[src/rtl/lamp_safety_monitor_if.sv]
// rtl/lamp_safety_monitor_if.sv - lamp request/drive bundle between controller and safety monitor
interface lamp_safety_monitor_if;
    logic       r1_in;
    logic       y1_in;
    logic       g1_in;
    logic       r2_in;
    logic       y2_in;
    logic       g2_in;
    logic       clear_fault;
    logic       r1;
    logic       y1;
    logic       g1;
    logic       r2;
    logic       y2;
    logic       g2;
    logic       fault;
    logic [2:0] fault_code;

    // Controller side: issues lamp requests and fault acknowledge
    modport master (
        output r1_in, y1_in, g1_in, r2_in, y2_in, g2_in, clear_fault,
        input  r1, y1, g1, r2, y2, g2, fault, fault_code
    );

    // Monitor side: checks requests and drives the lamps
    modport slave (
        input  r1_in, y1_in, g1_in, r2_in, y2_in, g2_in, clear_fault,
        output r1, y1, g1, r2, y2, g2, fault, fault_code
    );
endinterface

[src/rtl/lamp_safety_monitor.sv]
// rtl/lamp_safety_monitor.sv - registers controller lamp requests and forces flashing red on unsafe patterns
module lamp_safety_monitor #(
    parameter int CLK_HZ         = 1000000,
    parameter int BLINK_HZ       = 1,
    parameter int STARTUP_CYC    = 1000000,
    parameter int MIN_YELLOW_CYC = 3000000
) (
    input  logic                  clk,
    input  logic                  reset_n,
    lamp_safety_monitor_if.slave  bus
);

    localparam int HALF = CLK_HZ / (2 * BLINK_HZ);
    localparam int SW   = $clog2(STARTUP_CYC) + 1;
    localparam int BW   = $clog2(HALF) + 1;
    localparam int YW   = $clog2(MIN_YELLOW_CYC) + 1;

    localparam logic [SW-1:0] S_LAST = SW'(STARTUP_CYC - 1);
    localparam logic [SW-1:0] S_ONE  = SW'(1);
    localparam logic [BW-1:0] B_LAST = BW'(HALF - 1);
    localparam logic [BW-1:0] B_ONE  = BW'(1);
    localparam logic [YW-1:0] Y_MAX  = YW'(MIN_YELLOW_CYC);
    localparam logic [YW-1:0] Y_ONE  = YW'(1);

    // Lamp vector order is {r1,y1,g1,r2,y2,g2}
    localparam logic [5:0] ALL_RED  = 6'b100_100;
    localparam logic [5:0] ALL_DARK = 6'b000_000;

    localparam logic [2:0] C_NONE     = 3'd0;
    localparam logic [2:0] C_ONEHOT   = 3'd1;
    localparam logic [2:0] C_CONFLICT = 3'd2;
    localparam logic [2:0] C_TRANS    = 3'd3;
    localparam logic [2:0] C_SHORTY   = 3'd4;

    typedef enum logic [1:0] {
        ST_INIT  = 2'd0,
        ST_PASS  = 2'd1,
        ST_FAULT = 2'd2
    } state_e;

    typedef enum logic [1:0] {
        L_RED = 2'd0,
        L_YEL = 2'd1,
        L_GRN = 2'd2
    } lamp_e;

    state_e        state_q;
    logic [SW-1:0] st_cnt_q;
    logic [BW-1:0] blink_cnt_q;
    logic [YW-1:0] y1_cnt_q;
    logic [YW-1:0] y2_cnt_q;
    lamp_e         prev1_q;
    lamp_e         prev2_q;
    logic [5:0]    lamp_q;
    logic          fault_q;
    logic [2:0]    code_q;

    logic [5:0]    lamp_in;
    lamp_e         dec1;
    lamp_e         dec2;
    logic [2:0]    cause_d;
    logic [YW-1:0] y1_cnt_d;
    logic [YW-1:0] y2_cnt_d;

    // Only meaningful once the one-hot check has passed
    function automatic lamp_e decode(input logic [2:0] ryg);
        case (ryg)
            3'b010:  return L_YEL;
            3'b001:  return L_GRN;
            default: return L_RED;
        endcase
    endfunction

    function automatic logic is_onehot(input logic [2:0] ryg);
        return (ryg == 3'b100) || (ryg == 3'b010) || (ryg == 3'b001);
    endfunction

    // The three forbidden single steps; everything else is a hold or a legal advance
    function automatic logic bad_step(input lamp_e p, input lamp_e n);
        return ((p == L_GRN) && (n == L_RED)) ||
               ((p == L_RED) && (n == L_YEL)) ||
               ((p == L_YEL) && (n == L_GRN));
    endfunction

    // Check the raw requests against the last accepted pattern, highest-priority cause first
    always_comb begin
        lamp_in  = {bus.r1_in, bus.y1_in, bus.g1_in, bus.r2_in, bus.y2_in, bus.g2_in};
        dec1     = decode(lamp_in[5:3]);
        dec2     = decode(lamp_in[2:0]);
        cause_d  = C_NONE;
        if (!is_onehot(lamp_in[5:3]) || !is_onehot(lamp_in[2:0])) begin
            cause_d = C_ONEHOT;
        end else if ((dec1 != L_RED) && (dec2 != L_RED)) begin
            cause_d = C_CONFLICT;
        end else if (bad_step(prev1_q, dec1) || bad_step(prev2_q, dec2)) begin
            cause_d = C_TRANS;
        end else if (((prev1_q == L_YEL) && (dec1 == L_RED) && (y1_cnt_q < Y_MAX)) ||
                     ((prev2_q == L_YEL) && (dec2 == L_RED) && (y2_cnt_q < Y_MAX))) begin
            cause_d = C_SHORTY;
        end
        // Count includes the cycle being accepted so a run of N yellows reads N at the Y->R step
        y1_cnt_d = '0;
        if (dec1 == L_YEL) begin
            y1_cnt_d = (y1_cnt_q == Y_MAX) ? y1_cnt_q : y1_cnt_q + Y_ONE;
        end
        y2_cnt_d = '0;
        if (dec2 == L_YEL) begin
            y2_cnt_d = (y2_cnt_q == Y_MAX) ? y2_cnt_q : y2_cnt_q + Y_ONE;
        end
    end

    // Monitor FSM: startup all-red, pass-through with checking, latched flashing-red fault
    always_ff @(posedge clk or negedge reset_n) begin
        if (!reset_n) begin
            state_q     <= ST_INIT;
            st_cnt_q    <= '0;
            blink_cnt_q <= '0;
            y1_cnt_q    <= '0;
            y2_cnt_q    <= '0;
            prev1_q     <= L_RED;
            prev2_q     <= L_RED;
            lamp_q      <= ALL_RED;
            fault_q     <= 1'b0;
            code_q      <= C_NONE;
        end else begin
            case (state_q)
                ST_INIT: begin
                    lamp_q  <= ALL_RED;
                    prev1_q <= L_RED;
                    prev2_q <= L_RED;
                    if (st_cnt_q == S_LAST) begin
                        state_q <= ST_PASS;
                    end else begin
                        st_cnt_q <= st_cnt_q + S_ONE;
                    end
                end
                ST_PASS: begin
                    if (cause_d != C_NONE) begin
                        // Offending pattern is never driven: go straight to red/red
                        state_q     <= ST_FAULT;
                        fault_q     <= 1'b1;
                        code_q      <= cause_d;
                        lamp_q      <= ALL_RED;
                        blink_cnt_q <= '0;
                    end else begin
                        lamp_q   <= lamp_in;
                        prev1_q  <= dec1;
                        prev2_q  <= dec2;
                        y1_cnt_q <= y1_cnt_d;
                        y2_cnt_q <= y2_cnt_d;
                    end
                end
                ST_FAULT: begin
                    if (bus.clear_fault) begin
                        state_q  <= ST_INIT;
                        fault_q  <= 1'b0;
                        code_q   <= C_NONE;
                        st_cnt_q <= '0;
                        lamp_q   <= ALL_RED;
                        prev1_q  <= L_RED;
                        prev2_q  <= L_RED;
                        y1_cnt_q <= '0;
                        y2_cnt_q <= '0;
                    end else if (blink_cnt_q == B_LAST) begin
                        blink_cnt_q <= '0;
                        lamp_q      <= lamp_q[5] ? ALL_DARK : ALL_RED;
                    end else begin
                        blink_cnt_q <= blink_cnt_q + B_ONE;
                    end
                end
                default: begin
                    state_q <= ST_INIT;
                end
            endcase
        end
    end

    assign bus.r1         = lamp_q[5];
    assign bus.y1         = lamp_q[4];
    assign bus.g1         = lamp_q[3];
    assign bus.r2         = lamp_q[2];
    assign bus.y2         = lamp_q[1];
    assign bus.g2         = lamp_q[0];
    assign bus.fault      = fault_q;
    assign bus.fault_code = code_q;

endmodule
[src/flat_wrapper.sv]
// flat-port wrapper written by rule: the top's interface ports become plain ports
module lamp_safety_monitor_flat 
#(
    parameter int CLK_HZ         = 1000000,
    parameter int BLINK_HZ       = 1,
    parameter int STARTUP_CYC    = 1000000,
    parameter int MIN_YELLOW_CYC = 3000000
)
  (clk, reset_n, bus_r1_in, bus_y1_in, bus_g1_in, bus_r2_in, bus_y2_in, bus_g2_in, bus_clear_fault, bus_r1, bus_y1, bus_g1, bus_r2, bus_y2, bus_g2, bus_fault, bus_fault_code);
  lamp_safety_monitor_if bus_i ();
  input  logic clk;
  input  logic reset_n;
  input wire logic [$bits(bus_i.r1_in)-1:0] bus_r1_in;
  input wire logic [$bits(bus_i.y1_in)-1:0] bus_y1_in;
  input wire logic [$bits(bus_i.g1_in)-1:0] bus_g1_in;
  input wire logic [$bits(bus_i.r2_in)-1:0] bus_r2_in;
  input wire logic [$bits(bus_i.y2_in)-1:0] bus_y2_in;
  input wire logic [$bits(bus_i.g2_in)-1:0] bus_g2_in;
  input wire logic [$bits(bus_i.clear_fault)-1:0] bus_clear_fault;
  output wire logic [$bits(bus_i.r1)-1:0] bus_r1;
  output wire logic [$bits(bus_i.y1)-1:0] bus_y1;
  output wire logic [$bits(bus_i.g1)-1:0] bus_g1;
  output wire logic [$bits(bus_i.r2)-1:0] bus_r2;
  output wire logic [$bits(bus_i.y2)-1:0] bus_y2;
  output wire logic [$bits(bus_i.g2)-1:0] bus_g2;
  output wire logic [$bits(bus_i.fault)-1:0] bus_fault;
  output wire logic [$bits(bus_i.fault_code)-1:0] bus_fault_code;
  assign bus_i.r1_in = bus_r1_in;
  assign bus_i.y1_in = bus_y1_in;
  assign bus_i.g1_in = bus_g1_in;
  assign bus_i.r2_in = bus_r2_in;
  assign bus_i.y2_in = bus_y2_in;
  assign bus_i.g2_in = bus_g2_in;
  assign bus_i.clear_fault = bus_clear_fault;
  assign bus_r1 = bus_i.r1;
  assign bus_y1 = bus_i.y1;
  assign bus_g1 = bus_i.g1;
  assign bus_r2 = bus_i.r2;
  assign bus_y2 = bus_i.y2;
  assign bus_g2 = bus_i.g2;
  assign bus_fault = bus_i.fault;
  assign bus_fault_code = bus_i.fault_code;
  lamp_safety_monitor #(.CLK_HZ(CLK_HZ), .BLINK_HZ(BLINK_HZ), .STARTUP_CYC(STARTUP_CYC), .MIN_YELLOW_CYC(MIN_YELLOW_CYC)) u_core (.clk(clk), .reset_n(reset_n), .bus(bus_i));
endmodule
[config.mk]
export PLATFORM = asap7
export DESIGN_NAME = lamp_safety_monitor_flat
export DESIGN_NICKNAME = d
export VERILOG_FILES = /design/src/rtl/lamp_safety_monitor_if.sv /design/src/rtl/lamp_safety_monitor.sv /design/src/flat_wrapper.sv
export SDC_FILE = /design/constraint.sdc
export NUM_CORES = 1
export LEC_CHECK = 0
export BUFFER_PORTS_ARGS = -buffer_cell BUFx3_ASAP7_75t_R
export CORE_UTILIZATION = 63
export CORNER = BC
export DETAILED_ROUTE_END_ITERATION = 7
export PLACE_DENSITY = 0.83
export SLEW_MARGIN = 30
export SYNTH_ARGS = -nofsm -noshare
export SYNTH_HDL_FRONTEND = slang
export SYNTH_SLANG_ARGS = --single-unit
export TNS_END_PERCENT = 50
[constraint.sdc]
# times in ps, capacitances in fF
create_clock -name clk -period 345 [get_ports clk]
set_clock_uncertainty 5 [all_clocks]
set_input_delay 51.75 -clock clk [delete_from_list [all_inputs] [get_ports clk]]
set_output_delay 51.75 -clock clk [all_outputs]
set_load 1 [all_outputs]
Word level (Yosys, flattened, before mapping)
Cells that the tools add are included.

storage, ports and cells
  register bits = 103
  output and inout bits = 10
  logic and storage cells = 129

cells by class
  add/subtract/negate cells = 4
  $lt $le $gt $ge = 2
  equal/unequal tests = 29
  mux-type cells = 41
  reduce and logical (&&, ||, !) cells = 43

operators with widths
  cell                                                                            number
  23-bit 2-to-1 mux                                                               7
  23-bit case mux with 2 select lines                                             2
  20-bit 2-to-1 mux                                                               3
  23-bit by 1-bit adder with 23-bit output, second input constant                 2
  23-bit by 22-bit == test with 1-bit output, second input constant               2
  23-bit by 22-bit less-than comparator with 1-bit output, second input constant  2
  21-bit 2-to-1 mux                                                               2
  21-bit case mux with 2 select lines                                             1
  20-bit case mux with 2 select lines                                             1
  6-bit 2-to-1 mux                                                                4
  21-bit by 1-bit adder with 21-bit output, second input constant                 1
  21-bit by 20-bit == test with 1-bit output, second input constant               1
  20-bit by 1-bit adder with 20-bit output, second input constant                 1
  20-bit by 19-bit == test with 1-bit output, second input constant               1
  3-bit 2-to-1 mux                                                                6
  2-bit case mux with 3 select lines                                              3
  6-bit case mux with 3 select lines                                              1
  3-bit AND reduction                                                             5
  1-bit logical AND                                                               11
  1-bit logical OR                                                                11
  2-bit by 1-bit == test with 1-bit output, second input constant                 5
  2-bit == test, second input constant                                            5
  2-bit zero test                                                                 5
  2-bit 2-to-1 mux                                                                5
  other kinds (16)                                                                32

Logic depth before layout (Yosys ltp)
Gate-level depths: netlist of run 1.

  depth in word-level cells = 13
  mapped depth = 10
  gate-level depth less buffers = 7

Least setup slack after synthesis of run 1
No wires, ideal clock.

  path type = flip-flop to flip-flop
  start = register u_core.blink_cnt_q[2]
  end = register u_core.blink_cnt_q[19]
  setup time = 14.6 ps
  data arrival time = 273.4 ps
  slack = 52.0 ps
  stages on the path, launching flop included = 8
  buffers on the path = 0
  clock period less this slack = 293.0 ps
  cells stage by stage = DFFASRHQNx1 > OR5x1 > OR5x1 > OR5x1 > OR5x1 > OR4x1 > NOR2x1 > OR2x2

between the ends
  cells in the longest elaborated chain, start to end = 4
  elaborated cells between the ends (all ways) = 5
  classes of those cells = add/sub (1); eq/ne (1); mux (3)

RTL lines
  item                                                                                                    line                                                    RTL
  from (decl)                                                                                             lamp_safety_monitor.sv:49                               logic [BW-1:0] blink_cnt_q;
  from (signal assigned)                                                                                  lamp_safety_monitor.sv:168                              blink_cnt_q <= blink_cnt_q + B_ONE;
  20-bit by 1-bit adder with 20-bit output or 20-bit by 19-bit == test with 1-bit output (tied branches)  lamp_safety_monitor.sv:168, lamp_safety_monitor.sv:164
  20-bit 2-to-1 mux (*)                                                                                   lamp_safety_monitor.sv:164                              end else if (blink_cnt_q == B_LAST) begin
  20-bit 2-to-1 mux (*)                                                                                   lamp_safety_monitor.sv:154                              if (bus.clear_fault) begin
  20-bit case mux with 2 select lines (*)                                                                 lamp_safety_monitor.sv:126                              case (state_q)

Mark *: on every way between the ends. The rest lies on a longest branch, timed or not. The select of a mux whose other input is x is not followed.
A chain may end at the register's enable or synchronous reset.

Worst setup path after layout of run 1
Ends and elaborated chain as after synthesis.

==> results of run 1 <==
## worst max-delay path, delay by kind of cell, from the launching register on
family           cells  cell delay, ps
DFF                  1              59
and+or+nand+nor      7             236
## how the worst max path moves through the flow
stage,endpoint,slack [ps],cells after the start
after detailed placement,u_core.blink_cnt_q[19]$_DFFE_PN0P_,39,7
after floorplan,u_core.blink_cnt_q[19]$_DFFE_PN0P_,52,7
final,u_core.blink_cnt_q[19]$_DFFE_PN0P_,32,7
after global routing,u_core.blink_cnt_q[19]$_DFFE_PN0P_,29,7
after CTS,u_core.blink_cnt_q[19]$_DFFE_PN0P_,35,7
after global placement,u_core.blink_cnt_q[19]$_DFFE_PN0P_,44,7
## cell usage in the layout, fill, tap and decap left out, types with 9 or more instances in the layout
master,count
AND4x1,14
OR2x2,24
OA21x2,35
NAND2x1,26
XOR2x2,10
OR5x1,15
TIEHIx1,103
AND2x2,26
AO21x1,42
OR3x1,57
INVx1,75
OR4x1,30
AOI21x1,21
BUFx3,27
AND3x1,31
AO32x1,22
OAI21x1,47
DFFASRHQNx1,103
NOR2x1,28
AND5x1,10
BUFx4,9
## per-layer routing
layer	vias to the layer above	GRT usage, %
M7	-	0
M1	2587	-
M6	0	0
M5	0	2.53
M4	24	2.15
M2	3866	26.4
M3	449	23.1
## final cells by class
cell class              count  area [um2]
multi-input cells         473        49.4
fillers                   786        45.3
flip-flops and latches    103        39.0
tie cells                 103        4.51
inverters                  75        3.28
well taps                  90        2.62
repair buffers             28        2.51
clock buffers              11        1.22
clock inverters             4       0.365
## cells in the mapped netlist, drive strengths merged
| master | n | area, um2 |
|---|---|---|
| AND2 | 26 | 2.27 |
| AND3 | 31 | 2.71 |
| AND4 | 14 | 1.43 |
| AND5 | 10 | 1.17 |
| AO21 | 42 | 3.67 |
| AO211 | 1 | 0.233 |
| AO22 | 3 | 0.394 |
| AO221 | 4 | 0.583 |
| AO31 | 3 | 0.700 |
| AO32 | 22 | 2.57 |
| AO33 | 1 | 0.146 |
| AOI21 | 21 | 2.45 |
| AOI211 | 1 | 0.175 |
| AOI221 | 1 | 0.204 |
| BUF | 34 | 2.48 |
| DFFASRHQN | 103 | 39.0 |
| INV | 75 | 3.28 |
| NAND2 | 26 | 2.27 |
| NOR2 | 28 | 2.45 |
| NOR3 | 5 | 0.802 |
| OA21 | 35 | 3.57 |
| OA211 | 5 | 0.583 |
| OA22 | 2 | 0.292 |
| OA31 | 5 | 1.09 |
| OAI21 | 47 | 5.48 |
| OR2 | 24 | 2.10 |
| OR3 | 57 | 4.99 |
| OR4 | 30 | 3.06 |
| OR5 | 15 | 1.75 |
| TIEHI | 1 | 0.0437 |
| XNOR2 | 4 | 0.642 |
| XOR2 | 10 | 1.60 |
## registers in the layout, summed over array words and instances (netlist names)
| name | cells |
|---|---|
| u_core.blink_cnt_q | 20 |
| u_core.y2_cnt_q | 23 |
| u_core.state_q | 2 |
| u_core.bus.fault_code | 3 |
| u_core.bus.fault | 1 |
| u_core.y1_cnt_q | 23 |
| u_core.st_cnt_q | 21 |
| u_core.prev2_q | 2 |
| u_core.prev1_q | 2 |
| u_core.lamp_q | 6 |
## per-stage QoR
step,cell area (um2),worst slack (ps)
after floorplan,98.7,52.0
after detailed placement,101,38.8
after CTS,103,34.5
after global placement,101,44.0
final,103,32.1
after global routing,103,29.1
## power by group
part / total (uW) / leakage, uW / switching [uW] / internal (uW)
clock: 246 / 0.00123 / 152 / 93.8
sequential: 497 / 0.0106 / 101 / 396
combinational: 503 / 0.0370 / 278 / 225
total: 1250 / 0.0488 / 531 / 715
## cells by family after synthesis
logic type	Yosys count	synth area share, %
AOI/OAI and AO/OA	193	23.5
xor gates and xnor gates	14	2.38
buffers and inverters	109	6.11
DFF	103	41.4
other	1	0.0464
and+or+nand+nor	266	26.5
==> results by group, run 1 <==
Timing
  • Unrepaired setup endpoints after global routing: no
  • Slew headroom: around 49%
  • Hold WS: between 15 and 20 ps
  • Setup violators final: 0
  • Setup TNS: 0 ps
  • Fin. max-slew vios: 0
  • Final Cycle Share: a little over 90%
  • F_max: ~3200 MHz
  • Worst Max-Slew Pin Slew: ~160 ps
  • Min Tclk post-route: between 300 and 400 ps
  • Final Hold Vio Count: 0

Layout
  • Antenna fix cells: 0
  • Share of layout cells above drive strength 1: approximately a fifth
  • Area Growth Syn to Fin: 9.24%
  • Non-filler cells, final: ~890
  • Final cell utilization of the core: between 60% and 70%
  • Nets: between 800 and 900

CTS
  • Setup bufs post-CTS: 0
  • CTS resizes: 0
  • H-tree Lvls: 3
  • Num CTS Buffers: 9
  • Clk pin slew, worst setup/hold paths: ~23 ps
  • Clock net sink count: 103
  • Hold-fix buffers, CTS: 0
  • Clk Latency, worst-skew pair: just over 50 ps
  • CTS Root Cell: BUFx4
  • Max clock buf depth: 2
  • CTS tree: done

Critical path
  • CP Max Fanout: 6
  • R2R setup slack: 32 ps
  • Critical path's largest stage delay: 59 ps
  • Slowest-stage cell, CP: DFFASRHQNx1
  • Critical Path Most Common Cell: OR5x1
  • CP required: 378 ps
  • Crit path cell chain: OR5x1 -> OR5x1 -> OR5x1 -> OR5x1 -> OR4x1 -> NOR2x1 -> OR2x2
  • CP startpoint kind: flip-flop
  • Critical path type: reg2reg
  • CP Launch Point: u_core.blink_cnt_q[2]$_DFFE_PN0P_
  • CP arrival: around 350 ps
  • CP Capture Type: flip-flop
  • R2r worst-path depth: 7
  • R2R Path End: u_core.blink_cnt_q[19]$_DFFE_PN0P_
  • R2R Path Start: u_core.blink_cnt_q[2]$_DFFE_PN0P_

Detailed routing
  • Final WL: around 1800 um
  • ANT nets after route: 0
  • Pre-antenna DRT Iters: 4
  • DR WL/cell: 1.98 um
  • Top sig layer: M5
  • Vias: slightly below 7k
  • DRC: 0
  • DR WL M4: about 180 um
  • Via-to-Cell Ratio: 7.81
  • Initial drt markers: ~170
  • M3 WL: 915 um
  • M2 WL: 634 um

Logic synthesis
  • Cells after synthesis: 686
  • Mapped cell area: 94.2 um2
  • Synth cell types: 32
  • Yosys reg bits: 103
  • Mapped Avg Cell Area: about 0.14 um2
  • YS warnings: 1
  • Seq/Total Area, Yosys: approximately 41%

Global routing
  • First-pass GRT wire length: slightly below 3000 um
  • Largest net degree at the start of global routing: 73
  • Vias in the first global route: roughly 6.3k
  • Gr usage total: between 10 and 15%
  • Gr ovfl total: 0

Power
  • PD cells: approximately 12000 nW/um2
  • Leakage: a little under 0.05 uW
  • Total power: around 1200 uW
  • Worst VDD drop: 0.00380 V

Job
  • Max-cap violation count: 0

Die
  • Die Ht: about 14 um
  • Die Width: 14.2 um
  • Core ar.: about 150 um2
  • DIE AREA: 202 um2
  • Starting density of the core: a little under two thirds
  • I/O Pins: 19
  • FP Rows: between 40 and 50

Hold path
  • HP Class: in2reg
  • Hold_sp: bus_y1_in
  • Worst Hold Depth: 2
  • Hold Path End: u_core.lamp_q[4]$_DFFE_PN0P_

Placement
  • Port Buffers: 18
  • Placed Cells: roughly 870
  • DP Wirelength: 1250 um
  • Final GP Congestion: around 0.57

Outcome
  • Status: finished clean
(Power assumes the default switching activity.)
==> run 2: changes to the inputs <==
==> constraint.sdc (replaced) <==
# times in ps, capacitances in fF
create_clock -name clk -period 345 [get_ports clk]
set_clock_uncertainty 5 [all_clocks]
set_input_delay 34.5 -clock clk [delete_from_list [all_inputs] [get_ports clk]]
set_output_delay 34.5 -clock clk [all_outputs]
set_load 1 [all_outputs]
==> results by group, run 2 (synthesis results as in run 1) <==
Die
  • Die Width: roughly 14 um
  • I/O Pins: 19
  • Core ar.: 148 um2
  • Die Ht: 14.2 um
  • Starting density of the core: 63.6%
  • FP Rows: between 40 and 50
  • DIE AREA: slightly above 200 um2

Detailed routing
  • Vias: 6914
  • DR WL M4: ~200 um
  • Pre-antenna DRT Iters: 4
  • Via-to-Cell Ratio: about 8
  • ANT nets after route: 0
  • DR WL/cell: a little under 2 um
  • Top sig layer: M5
  • M2 WL: roughly 630 um
  • DRC: 0
  • M3 WL: between 900 and 1000 um
  • Initial drt markers: about 200
  • Final WL: roughly 1700 um

Global routing
  • Gr usage total: around 11%
  • Gr ovfl total: 0
  • Vias in the first global route: between 6k and 7k
  • First-pass GRT wire length: 2930 um
  • Largest net degree at the start of global routing: a little over 80

Timing
  • Fin. max-slew vios: 0
  • Final Hold Vio Count: 0
  • Setup TNS: 0 ps
  • Setup violators final: 0
  • Worst Max-Slew Pin Slew: roughly 210 ps
  • Min Tclk post-route: around 300 ps
  • F_max: approximately 3200 MHz
  • Slew headroom: about a third
  • Final Cycle Share: 89.5%
  • Unrepaired setup endpoints after global routing: no

Power
  • Total power: around 1300 uW
  • PD cells: 12400 nW/um2
  • Leakage: 0.0490 uW
  • Worst VDD drop: 0.00355 V

Layout
  • Largest registers: u_core.y1_cnt_q (23), u_core.y2_cnt_q (23), u_core.st_cnt_q (21)
  • Antenna fix cells: 0
  • Area Growth Syn to Fin: 9.62%
  • Share of layout cells above drive strength 1: ~20%
  • Nets: about 800
  • Most frequent cells in the layout: 103 x DFFASRHQNx1, 103 x TIEHIx1, 75 x INVx1
  • FILL cells: slightly above 700

CTS
  • Num CTS Buffers: 9
  • Clk pin slew, worst setup/hold paths: ~23 ps
  • Clk Latency, worst-skew pair: 51 ps
  • Max clock buf depth: 2
  • CTS Root Cell: BUFx4
  • CTS tree: done
  • Clock net sink count: around 100
  • H-tree Lvls: 3
  • Setup bufs post-CTS: 0

Hold path
  • HP Class: in2async

Critical path
  • CP startpoint kind: flip-flop
  • Critical path type: reg2reg
  • CP Capture Type: flip-flop
  • CP required: around 380 ps
  • R2r worst-path depth: 7
  • CP arrival: ~340 ps
  • R2R setup slack: around 36 ps
  • CP Max Fanout: 6
  • R2R Path End: u_core.blink_cnt_q[19]$_DFFE_PN0P_
  • R2R Path Start: u_core.blink_cnt_q[2]$_DFFE_PN0P_

Placement
  • Port Buffers: 18
  • DP Wirelength: 1250 um
  • Final GP Congestion: 0.570

Job
  • Max-cap violation count: 0

Outcome
  • Status: finished clean
==> run 2: through the flow <==
stage	instance area, um2	utilization [%]	cells	setup slack (ps)	hold slack (ps)
2_1_floorplan	98.7	-	788	52.0	3.71
3_3_place_gp	101	68.3	871	43.9	35.9
3_5_place_dp	101	68.3	871	42.1	36.2
4_1_cts	103	69.7	889	38.3	1.96
5_1_grt	103	69.7	889	30.5	1.97
6_report	103	69.7	889	36.3	1.68
==> run 2: area by class of cell <==
type                       count  area (um2)  area share, %
clock inverter                 3       0.262          0.254
multi-input combinational    473        49.4           47.8
inverter                      75        3.28           3.18
tap                           90        2.62           2.54
sequential                   103        39.0           37.8
clock buffer                  12        1.62           1.57
timing repair buffer          30        2.58           2.50
tie                          103        4.51           4.36
==> run 2: power breakdown <==
part,switching [uW],internal (uW)
sequential,105,396
clock,151,127
combinational,275,224
total,531,747
==> run 2: worst max-delay path by stage <==
| stage | start | slack [ps] | cells past startpoint | to |
|---|---|---|---|---|
| 6_report | u_core.blink_cnt_q[2]$_DFFE_PN0P_ | 36 | 7 | u_core.blink_cnt_q[19]$_DFFE_PN0P_ |
| 4_1_cts | u_core.blink_cnt_q[2]$_DFFE_PN0P_ | 38 | 7 | u_core.blink_cnt_q[19]$_DFFE_PN0P_ |
| 3_3_place_gp | u_core.blink_cnt_q[2]$_DFFE_PN0P_ | 44 | 7 | u_core.blink_cnt_q[19]$_DFFE_PN0P_ |
| 2_1_floorplan | u_core.blink_cnt_q[2]$_DFFE_PN0P_ | 52 | 7 | u_core.blink_cnt_q[19]$_DFFE_PN0P_ |
| 3_5_place_dp | u_core.blink_cnt_q[2]$_DFFE_PN0P_ | 42 | 7 | u_core.blink_cnt_q[19]$_DFFE_PN0P_ |
| 5_1_grt | u_core.blink_cnt_q[2]$_DFFE_PN0P_ | 30 | 7 | u_core.blink_cnt_q[19]$_DFFE_PN0P_ |
==> run 2: critical path, cell delays in order, from the launching register on <==
cell and delay, ps:
DFFASRHQNx1 58, OR5x1 41, OR5x1 44, OR5x1 50, OR5x1 44, OR4x1 33, NOR2x1 8, OR2x2 14
==> run 2: repair_timing <==
action / CTS / global route
hold endpoints to repair: 4 / 0
gates resized for setup: 0 / 0
hold buffers: 3 / 0
==> run 2: layer usage <==
metal  vias up  global-route usage [%]
M7           -                       0
M6           0                       0
M5           0                    1.97
M4          26                    2.95
M3         426                    22.7
M2        3871                    26.2
M1        2591                       -
